<file path="config.mk">
export PLATFORM = ihp-sg13g2
export DESIGN_NAME = square_draw_arbiter
export DESIGN_NICKNAME = d
export VERILOG_FILES = /design/src/rtl/square_draw_arbiter.sv
export SDC_FILE = /design/constraint.sdc
export NUM_CORES = 1
export LEC_CHECK = 0
export ABC_AREA = 1
export BUFFER_PORTS_ARGS = -buffer_cell sg13g2_buf_2
export CAP_MARGIN = 20
export CORE_ASPECT_RATIO = 1.1
export CORE_MARGIN = 20
export CORE_UTILIZATION = 45
export DETAILED_ROUTE_END_ITERATION = 8
export GPL_TIMING_DRIVEN = 0
export PLACE_DENSITY = 0.81
export SKIP_LAST_GASP = 1
export SLEW_MARGIN = 20
export SYNTH_ARGS = -nofsm -noshare
export SYNTH_HDL_FRONTEND = slang
export SYNTH_SLANG_ARGS = --single-unit
export TNS_END_PERCENT = 1
</file>
<file path="constraint.sdc">
create_clock -name clk -period 2.2 [get_ports clk]
set_input_delay 0.44 -clock clk [delete_from_list [all_inputs] [get_ports clk]]
set_output_delay 0.44 -clock clk [all_outputs]
set_load 0.05 [all_outputs]
</file>
<file path="src/rtl/square_draw_arbiter.sv">
// Round-robin arbiter sharing one square drawer between NUM_REQ clients.
// Sequences drawer start/done and forwards the coordinate stream as pixel writes.
module square_draw_arbiter #(
  parameter int unsigned NUM_REQ = 2,
  parameter int unsigned SIZE    = 10,
  parameter int unsigned COLOR_W = 1,
  parameter int unsigned TIMEOUT = 255
) (
  input  logic                       clk,
  input  logic                       reset,
  input  logic [NUM_REQ-1:0]         req,
  input  logic [NUM_REQ*11-1:0]      req_x,
  input  logic [NUM_REQ*11-1:0]      req_y,
  input  logic [NUM_REQ*COLOR_W-1:0] req_color,
  output logic [NUM_REQ-1:0]         gnt,
  output logic [NUM_REQ-1:0]         done_pulse,
  output logic                       drw_start,
  output logic [10:0]                drw_x0,
  output logic [10:0]                drw_y0,
  input  logic [10:0]                drw_x,
  input  logic [10:0]                drw_y,
  input  logic                       drw_done,
  output logic [10:0]                pix_x,
  output logic [10:0]                pix_y,
  output logic [COLOR_W-1:0]         pix_color,
  output logic                       pix_wr,
  output logic                       busy,
  output logic                       timeout_err
);

  // A timeout shorter than one full square would abort every legal draw.
  localparam int unsigned MinTimeout = (SIZE + 1) * (SIZE + 1) + 2;
  localparam int unsigned TimeoutEff = (TIMEOUT < MinTimeout) ? MinTimeout : TIMEOUT;
  localparam int unsigned CntW       = $clog2(TimeoutEff);
  localparam int unsigned IdxW       = (NUM_REQ > 1) ? $clog2(NUM_REQ) : 1;

  typedef enum logic [1:0] {StIdle, StStart, StBusy, StRelease} state_e;

  state_e               state_q, state_d;
  logic [IdxW-1:0]      idx_q, idx_d;
  logic [IdxW-1:0]      last_q, last_d;
  logic [10:0]          x0_q, x0_d;
  logic [10:0]          y0_q, y0_d;
  logic [COLOR_W-1:0]   col_q, col_d;
  logic [CntW-1:0]      cnt_q, cnt_d;
  logic                 terr_q, terr_d;

  logic                 pick_valid;
  logic [IdxW-1:0]      pick_idx;
  logic [IdxW-1:0]      cand;
  logic [NUM_REQ-1:0]   onehot;

  // Scan last+1, last+2, ... so the client served last has lowest priority.
  always_comb begin
    pick_valid = 1'b0;
    pick_idx   = '0;
    cand       = '0;
    for (int unsigned k = 1; k <= NUM_REQ; k++) begin
      cand = IdxW'((32'(last_q) + k) % NUM_REQ);
      if (!pick_valid && req[cand]) begin
        pick_valid = 1'b1;
        pick_idx   = cand;
      end
    end
  end

  always_comb begin
    state_d = state_q;
    idx_d   = idx_q;
    last_d  = last_q;
    x0_d    = x0_q;
    y0_d    = y0_q;
    col_d   = col_q;
    cnt_d   = cnt_q;
    terr_d  = terr_q;
    unique case (state_q)
      StIdle: begin
        if (pick_valid) begin
          idx_d   = pick_idx;
          x0_d    = req_x[11*pick_idx +: 11];
          y0_d    = req_y[11*pick_idx +: 11];
          col_d   = req_color[COLOR_W*pick_idx +: COLOR_W];
          state_d = StStart;
        end
      end
      StStart: begin
        cnt_d   = '0;
        state_d = StBusy;
      end
      StBusy: begin
        if (drw_done) begin
          state_d = StRelease;
        end else if (cnt_q == CntW'(TimeoutEff - 1)) begin
          state_d = StRelease;
          terr_d  = 1'b1;
        end else begin
          cnt_d = cnt_q + 1'b1;
        end
      end
      StRelease: begin
        last_d  = idx_q;
        state_d = StIdle;
      end
      default: state_d = StIdle;
    endcase
  end

  always_ff @(posedge clk or posedge reset) begin
    if (reset) begin
      state_q <= StIdle;
      idx_q   <= '0;
      last_q  <= IdxW'(NUM_REQ - 1);
      x0_q    <= '0;
      y0_q    <= '0;
      col_q   <= '0;
      cnt_q   <= '0;
      terr_q  <= 1'b0;
    end else begin
      state_q <= state_d;
      idx_q   <= idx_d;
      last_q  <= last_d;
      x0_q    <= x0_d;
      y0_q    <= y0_d;
      col_q   <= col_d;
      cnt_q   <= cnt_d;
      terr_q  <= terr_d;
    end
  end

  always_comb begin
    onehot      = NUM_REQ'(1) << idx_q;
    gnt         = ((state_q == StStart) || (state_q == StBusy)) ? onehot : '0;
    done_pulse  = (state_q == StRelease) ? onehot : '0;
    drw_start   = (state_q == StStart);
    pix_wr      = (state_q == StBusy) && !drw_done;
    busy        = (state_q != StIdle);
    pix_x       = drw_x;
    pix_y       = drw_y;
    drw_x0      = x0_q;
    drw_y0      = y0_q;
    pix_color   = col_q;
    timeout_err = terr_q;
  end

endmodule

</file>
======== Yosys cells after proc, flatten, opt, wreduce, memory -nomap -nowiden ========
Cells that the tools add are included.
Widths: inputs -> output; s select.
cells by class
  add/sub/neg operators ................... 3
  multipliers ............................. 1
  magnitude comparators ................... 2
  equal/unequal tests ..................... 8
  shifts and indexed selects .............. 4
  mux-type cells .......................... 17
  bitwise gates (word level) .............. 1
  reduce and logical (&&, ||, !) cells .... 12
operators with widths
  operator             count
  $shiftx 22x6->11     2
  $mux 8               2
  $pmux 8 s2           1
  $mux 2               5
  $add 8x1->8 const B  1
  $eq 8x8->1 const B   1
  $mux 1               8
  $pmux 2 s4           1
  $ne 2x2->1 const B   3
  $reduce_and 3->1     2
  $mul 4x1->5 const A  1
  $eq 2x2->1 const B   2
  $lt 1x2->1 const B   2
  $reduce_and 2->1     2
  $reduce_bool 2->1    2
  $ne 3x3->1 const B   1
  $add 1x1->1 const B  2
  $eq 2x1->1 const B   1
  $logic_and 1x1->1    2
  $logic_not 1->1      2
  $logic_not 2->1      1
  $shiftx 2x2->1       1
  $shl 1x1->2 const A  1
  $logic_or 1x1->1     1
  $not 1->1            1
word-level totals
  bits in registers ....................... 36
  output and inout bits ................... 53
  word-level logic and storage cells ...... 56

======== Depth between registers and ports, before layout ========
Gate-level depths: netlist of the first run.
  depth after elaboration ................. 9
  mapped depth ............................ 9
  mapped depth without buffers ............ 9

======== Worst setup path after synthesis of the first run ========
OpenSTA, ideal clock, no wires.
  path kind ............................... register to output
  start point ............................. register state_q[1]
  end point ............................... output gnt[0]
  arrival time ............................ 1.234 ns
  data required time ...................... 1.760 ns
  setup slack ............................. 0.526 ns
  stages on the path, launching flop included .. 5
  cell sequence ........................... dfrbpq_1 -> buf_8 -> nor2_1 -> inv_1 -> a21oi_1
between the ends
  longest elaborated chain between the ends .. 3
RTL lines
  item                    RTL line  source
  start, declared         39        state_e state_q, state_d;
  start signal, assigned  110       state_q <= StIdle;
  start signal, assigned  119       state_q <= state_d;
  $eq 2x1->1              n/a
  net drw_start           17        output logic drw_start,
  $logic_or 1x1->1        132       gnt = ((state_q == StStart) || (state_q == StBusy)) ? onehot : '0;
  $mux 2                  132
  end, declared           15        output logic [NUM_REQ-1:0] gnt,
The timed path passes the listed nets, and every way through them passes these cells.

======== Worst setup path in the final report of the first run ========
  start point ............................. register state_q[1]
  end point ............................... output done_pulse[1]
between the ends
  longest elaborated chain between the ends .. 2
RTL lines
  item           RTL line  source
  $eq 2x2->1     133       done_pulse = (state_q == StRelease) ? onehot : '0;
  $mux 2         133
  end, declared  16        output logic [NUM_REQ-1:0] done_pulse,
No other way between the ends.

==> results.md, run 1 <==
* Vias at ~2100
* Fin util at 0.652
* Max H-tree Level at 3
* Largest net degree at the start of global routing at 9
* Max IR drop VDD at 0.00439 V
* Die Span Y at 133 um
* Synth cell count leaders: o21ai_1, dfrbpq_1, buf_1
* Crit path capture type: output port
* Drt first pass iters at 4
* Tot Pwr at between 2 and 3 mW
* Detailed-route vias per instance at 5.33
* Clk Latency, worst-skew pair at 0.22 ns
* PD cells at 614 mW/mm2
* Switching portion of total power at 0.398
* IO Pins at about 130
* Critical path launch point: state_q[1]
* Largest stage delay, worst path at 0.19 ns
* Synth Cell Area at around 0.0035 mm2
* Post-CTS setup buffers at 0
* Synth Flop Type: dfrbpq_1
* Final Max Slew Viols at 0
* Worst slew margin at 0.897
* Clock Pin Slew Worst Setup and Hold Paths at 0.04 ns
* Cell-internal power at about 1.8 mW
* Initial antenna violation count at 0
* Ant. Diodes at 0
* Full die area at 0.0165 mm2
* Reg power frac at 0.453
* Max cap viols at 0
* Final hold vios at 0
* DRT iter0 DRCs at ~100
* LEAKAGE at between 150 and 200 nW
* Mapped Avg Cell Area at 13.9 um2
* Critical path depth at 6
* CTS resizes at 0
* Post-DP HPWL at 8300 um
* Share of cells above drive strength 1 at 0.310
* Clk sink count at 36
* Synthesized Nets at 327
* DR WL/cell at 25.3 um
* Final-stage net count at 461
* Status: finished clean
* Clock power share at 0.105
* Crit-path max FO at 8
* Initial core utilization at 0.484
* Yosys top cell by area: dfrbpq_1
* Post-DP Area at approximately 0.0046 mm2
* Sequential fraction of the synthesis area at 0.499
* First-pass GRT wire length at approximately 15000 um
* Post-layout minimum cycle time at 1.64 ns
* TAP cells at 0
* Period utilization at 0.748
* Clock buffer depth at 2
* Die X at 124 um
* Fmax at 608 MHz
* Synth Instances at 254
* Crit path buffers/inverters at 4
* DRC at 0
* Gr ovfl total at 0
* Row count at 23
* Fin Setup TNS at 0 ns
* Setup Crit Path Kind: reg -> out
* Ys Warns at 1
* Vias in the first global route at 2155
* TritonCTS clock tree: done
* Comb power frac at 0.442
* Most common cell in the netlist: o21ai_1
* Final Worst Setup Slack at 0.555 ns
* Routed Antenna Nets at 0
* Cts-stage hold buffer count at 0
* NetSw at 1.16 mW
* Top Family by Delay on Critical Path: buffers and inverters
* Fin area at ~0.0048 mm2
* Reg2Reg Depth at 9
* Cell variety after synth at 18
* Root buffer cell: buf_4
* Worst-path cell chain: buf_8 > buf_1 > buf_1 > nand2_1 > nor2_1 > buf_2
* R2r startpoint: state_q[1]
* Critical path required time at 1.76 ns
* Synth Register Bits at 36
* Layout Skew at 0.00312 ns
* Slowest-stage cell, CP: dfrbpq_1
* Global placement routability congestion at 0.604
* Number of I/O port buffers at 103
* CTS buffer count at 9
* RSZ-0062 raised after global routing: no
* Core footprint at 0.00730 mm2
* Startpoint types: flip-flop
* Max-fanout violation count at 0
* Total Routed Length at 9870 um
* Synth-to-Final Area Change at 34.9%
* GRT Total Usage at 0.0827
* CP arrival at 1.20 ns
* CP most frequent cell: buf_1
* Final setup vio count at 0
* CP endpoint: done_pulse[1]
* Worst R2R Setup Slack at 0.92 ns
* FF-to-FF End: cnt_q[2]
* DP Worst Slack at 0.632 ns
* Top cells by area, synth: dfrbpq_1, o21ai_1, buf_1, nor2_1, nand2_1
* Worst slew pin tran at 0.257 ns
* Hold Crit Class: reg -> reg
* Fillers at ~390
* Synth top area share at 0.499
## worst min path at each step
stage,from,end,slack [ns],depth (start not counted)
after global routing,timeout_err,timeout_err,0.31,1
after global placement,timeout_err,timeout_err,0.27,1
after CTS,timeout_err,timeout_err,0.29,1
after floorplan,cnt_q[7],cnt_q[7],0.27,2
final,timeout_err,timeout_err,0.29,1
after detailed placement,timeout_err,timeout_err,0.28,1
## cells in the final DEF (no fill, tap or decap), types with 4 or more instances in the layout
master and n:
nor2_1 31, buf_4 9, a21oi_1 8, buf_1 52, nand2_2 4, o21ai_1 62
nand2_1 25, nand2b_1 11, nand3_1 14, dfrbpq_1 36, buf_2 104, inv_1 27
## metrics by stage
step                      hold slack, ns  std cells
final                              0.294        390
after global routing               0.310        390
after CTS                          0.292        390
after detailed placement           0.276        377
after global placement             0.272        357
after floorplan                    0.272        254
## sequential cells by signal, indices dropped and copies added (netlist names)
| register | flops |
|---|---|
| last_q | 1 |
| timeout_err | 1 |
| drw_x0 | 11 |
| pix_color | 1 |
| drw_y0 | 11 |
| idx_q | 1 |
| state_q | 2 |
| cnt_q | 8 |
## logic make-up (layout without fill, tap and decap cells)
| group | Yosys count | after routing | synth area share |
|---|---|---|---|
| flip-flops | 36 | 36 | 0.499 |
| AO/OA/AOI/OAI | 72 | 72 | 0.187 |
| buffers and inverters | 58 | 194 | 0.112 |
| AND/OR/NAND/NOR | 88 | 88 | 0.201 |
## layout make-up
cell class                 count  area (um2)  share of cell area
sequential                    36        1760               0.370
multi-input combinational    160        1370               0.288
timing repair buffer         123        1080               0.227
buffer                        34         265              0.0556
inverter                      24         132              0.0278
clock buffer                   9         131              0.0274
clock inverter                 4        21.8             0.00457
## power groups by stage
stage	combinational (mW)	sequential, mW	clock (mW)
after global placement	1.23	1.33	0
final	1.29	1.33	0.307
after global routing	1.39	1.35	0.339
after detailed placement	1.30	1.33	0
after floorplan	0.540	1.65	0
after CTS	1.30	1.33	0.314
## per-layer routing
layer   part of all wire  track usage  vias to the layer above  wire length (um)
Metal1                 -            -                     1105                 -
Metal2              0.53        0.208                      944              5180
Metal3              0.46        0.132                       31              4560
Metal4             0.013     0.000854                        0               124
Metal5                 0            0                        -                 0
(Power assumes the default switching activity.)
==> inputs of run 2 (changes only) <==
Clock period 2.2 ns to 1.55 ns, I/O delays scaled along.
==> run 2 against run 1 <==
Critical path depth is the same. Via count shrank 0.19%. Power grew 42%. Highest routed layer unchanged. Clock skew grew 0.00063 ns. Die area is the same.
==> results.md, run 2 (synthesis gave the netlist of run 1 again) <==
* DR WL/cell at 25.3 um (+0.11%)
* Clock buffer depth at 2 (unchanged)
* Period utilization at 0.930
* Critical path required time at 1.24 ns (-0.52 ns)
* Vias in the first global route at 2155 (unchanged)
* LEAKAGE at 186 nW (-0.17%)
* Post-DP HPWL at 8300 um (unchanged)
* CP most frequent cell: buf_2
* Core footprint at 0.00730 mm2 (unchanged)
* Top Family by Delay on Critical Path: buffers and inverters
* Largest stage delay, worst path at 0.19 ns (about the same)
* Hold_sp: timeout_err
* Worst R2R Setup Slack at 0.28 ns (-0.64 ns)
* Total Routed Length at 9880 um (+0.11%)
* First-pass GRT wire length at 14800 um (unchanged)
* Startpoint types: flip-flop
* Clk Latency, worst-skew pair at 0.22 ns (about the same)
* Hold Path Sink: timeout_err
* Clk sink count at 36 (unchanged)
* Max H-tree Level at 3 (unchanged)
* Clock Pin Slew Worst Setup and Hold Paths at 0.04 ns (about the same)
* Layout Skew at 0.00375 ns (+0.000630 ns)
* GRT Total Usage at 0.0827 (unchanged)
* Tot Pwr at 4.15 mW (+42%)
* Final setup vio count at 0 (unchanged)
* Max-fanout violation count at 0 (unchanged)
* Gr ovfl total at 0 (unchanged)
* CTS buffer count at 9 (unchanged)
* Drt first pass iters at 4 (unchanged)
* Die Span Y at 133 um (unchanged)
* Largest net degree at the start of global routing at 9 (unchanged)
* Leading cell type in the layout, fill and taps excluded: buf_2
* Ant. Diodes at 0 (unchanged)
* TritonCTS clock tree: done
* R2r startpoint: state_q[1]
* Crit-path max FO at 8 (unchanged)
* IO Pins at 126 (unchanged)
* Worst-path cell chain: buf_8 > buf_1 > buf_2 > nand2_1 > nor2_1 > buf_2
* Hold slack final at 0.294 ns (unchanged)
* RSZ-0062 raised after global routing: no
* Dpl cells at 377 (unchanged)
* TAP cells at 0 (unchanged)
* Full die area at 0.0165 mm2 (unchanged)
* Max IR drop VDD at 0.00622 V (+42%)
* Final hold vios at 0 (unchanged)
* Final Max Slew Viols at 0 (unchanged)
* Crit path capture type: output port
* Routed Antenna Nets at 0 (unchanged)
* DRC at 0 (unchanged)
* Max cap viols at 0 (unchanged)
* Post-CTS setup buffers at 0 (unchanged)
* Root buffer cell: buf_4
* Cell Count, Final, Fillers Out at 390 (unchanged)
* Synth-to-Final Area Change at 34.9% (about the same)
* Hold Path Depth at 1 (unchanged)
* Row count at 23 (unchanged)
* FF-to-FF End: cnt_q[2]
* CP arrival at 1.13 ns (-0.07 ns)
* Reg2Reg Depth at 9 (unchanged)
* Hold Crit Class: reg -> reg
* Fin Setup TNS at 0 ns (unchanged)
* Critical path depth at 6 (unchanged)
* Final-stage net count at 461 (unchanged)
* Most frequent cells in the layout: buf_2, o21ai_1, buf_1, dfrbpq_1, nor2_1
* Status: finished clean
* Vias at 2076 (-0.19%)
* Die X at 124 um (unchanged)
* Setup Crit Path Kind: reg -> out
* Post-layout minimum cycle time at 1.44 ns
* Worst slew margin at 0.897 (about the same)
* Global placement routability congestion at 0.604 (unchanged)
* Number of I/O port buffers at 103 (unchanged)
* Detailed-route vias per instance at 5.32 (-0.19%)
* Share of cells above drive strength 1 at 0.313 (+0.00256)
* Fmax at 694 MHz
* PD cells at 871 mW/mm2 (+42%)
* Crit path buffers/inverters at 4 (unchanged)
* DRT iter0 DRCs at 113 (+8.7%)
* Initial core utilization at 0.484 (unchanged)
* Worst slew pin tran at 0.257 ns (+0.0000577 ns)
* Initial antenna violation count at 0 (unchanged)
* Slowest-stage cell, CP: dfrbpq_1
run 2: per-stage QoR:
| stage | area [um2] | utilization | worst slack, ns |
|---|---|---|---|
| floorplan | 3530 | - | 0.00604 |
| global placement | 4470 | 0.612 | 0.0948 |
| detailed placement | 4610 | 0.632 | 0.112 |
| CTS | 4760 | 0.652 | 0.0234 |
| global route | 4770 | 0.653 | 0.0160 |
| finish | 4770 | 0.653 | 0.108 |
run 2: how the worst max path moves through the flow:
stage,from,end,slack (ns)
CTS,state_q[1],done_pulse[1],0.02
finish,state_q[1],done_pulse[1],0.11
global placement,reset,drw_x0[2],0.09
floorplan,state_q[1],gnt[0],0.006
global route,state_q[1],done_pulse[1],0.02
detailed placement,req[0],drw_y0[2],0.11
run 2: timing repair:
| action | in CTS | in global routing |
|---|---|---|
| endpoints found under the setup margin | 0 | 2 |
| resized for setup | 0 | 1 |
| hold buffers | 0 | 0 |
run 2: where the power goes:
part	total, mW	switching, mW	internal, mW
Sequential	1.88	0.121	1.76
Combinational	1.83	1.31	0.521
Clock	0.435	0.214	0.220
run 2: final cells by class:
cell class	instances	area, um2
clock buffer	9	131
clock inverter	4	21.8
timing repair buffer	123	1080
inverter	24	132
sequential	36	1760
fill	389	2540
buffer	34	265
multi-input combinational	160	1370
run 2: per-layer routing:
metal,up-vias,track usage,routed length [um]
Metal2,939,0.208,5180
Metal5,-,0,0
Metal3,31,0.132,4560
Metal4,0,0.000854,134
Metal1,1106,-,-
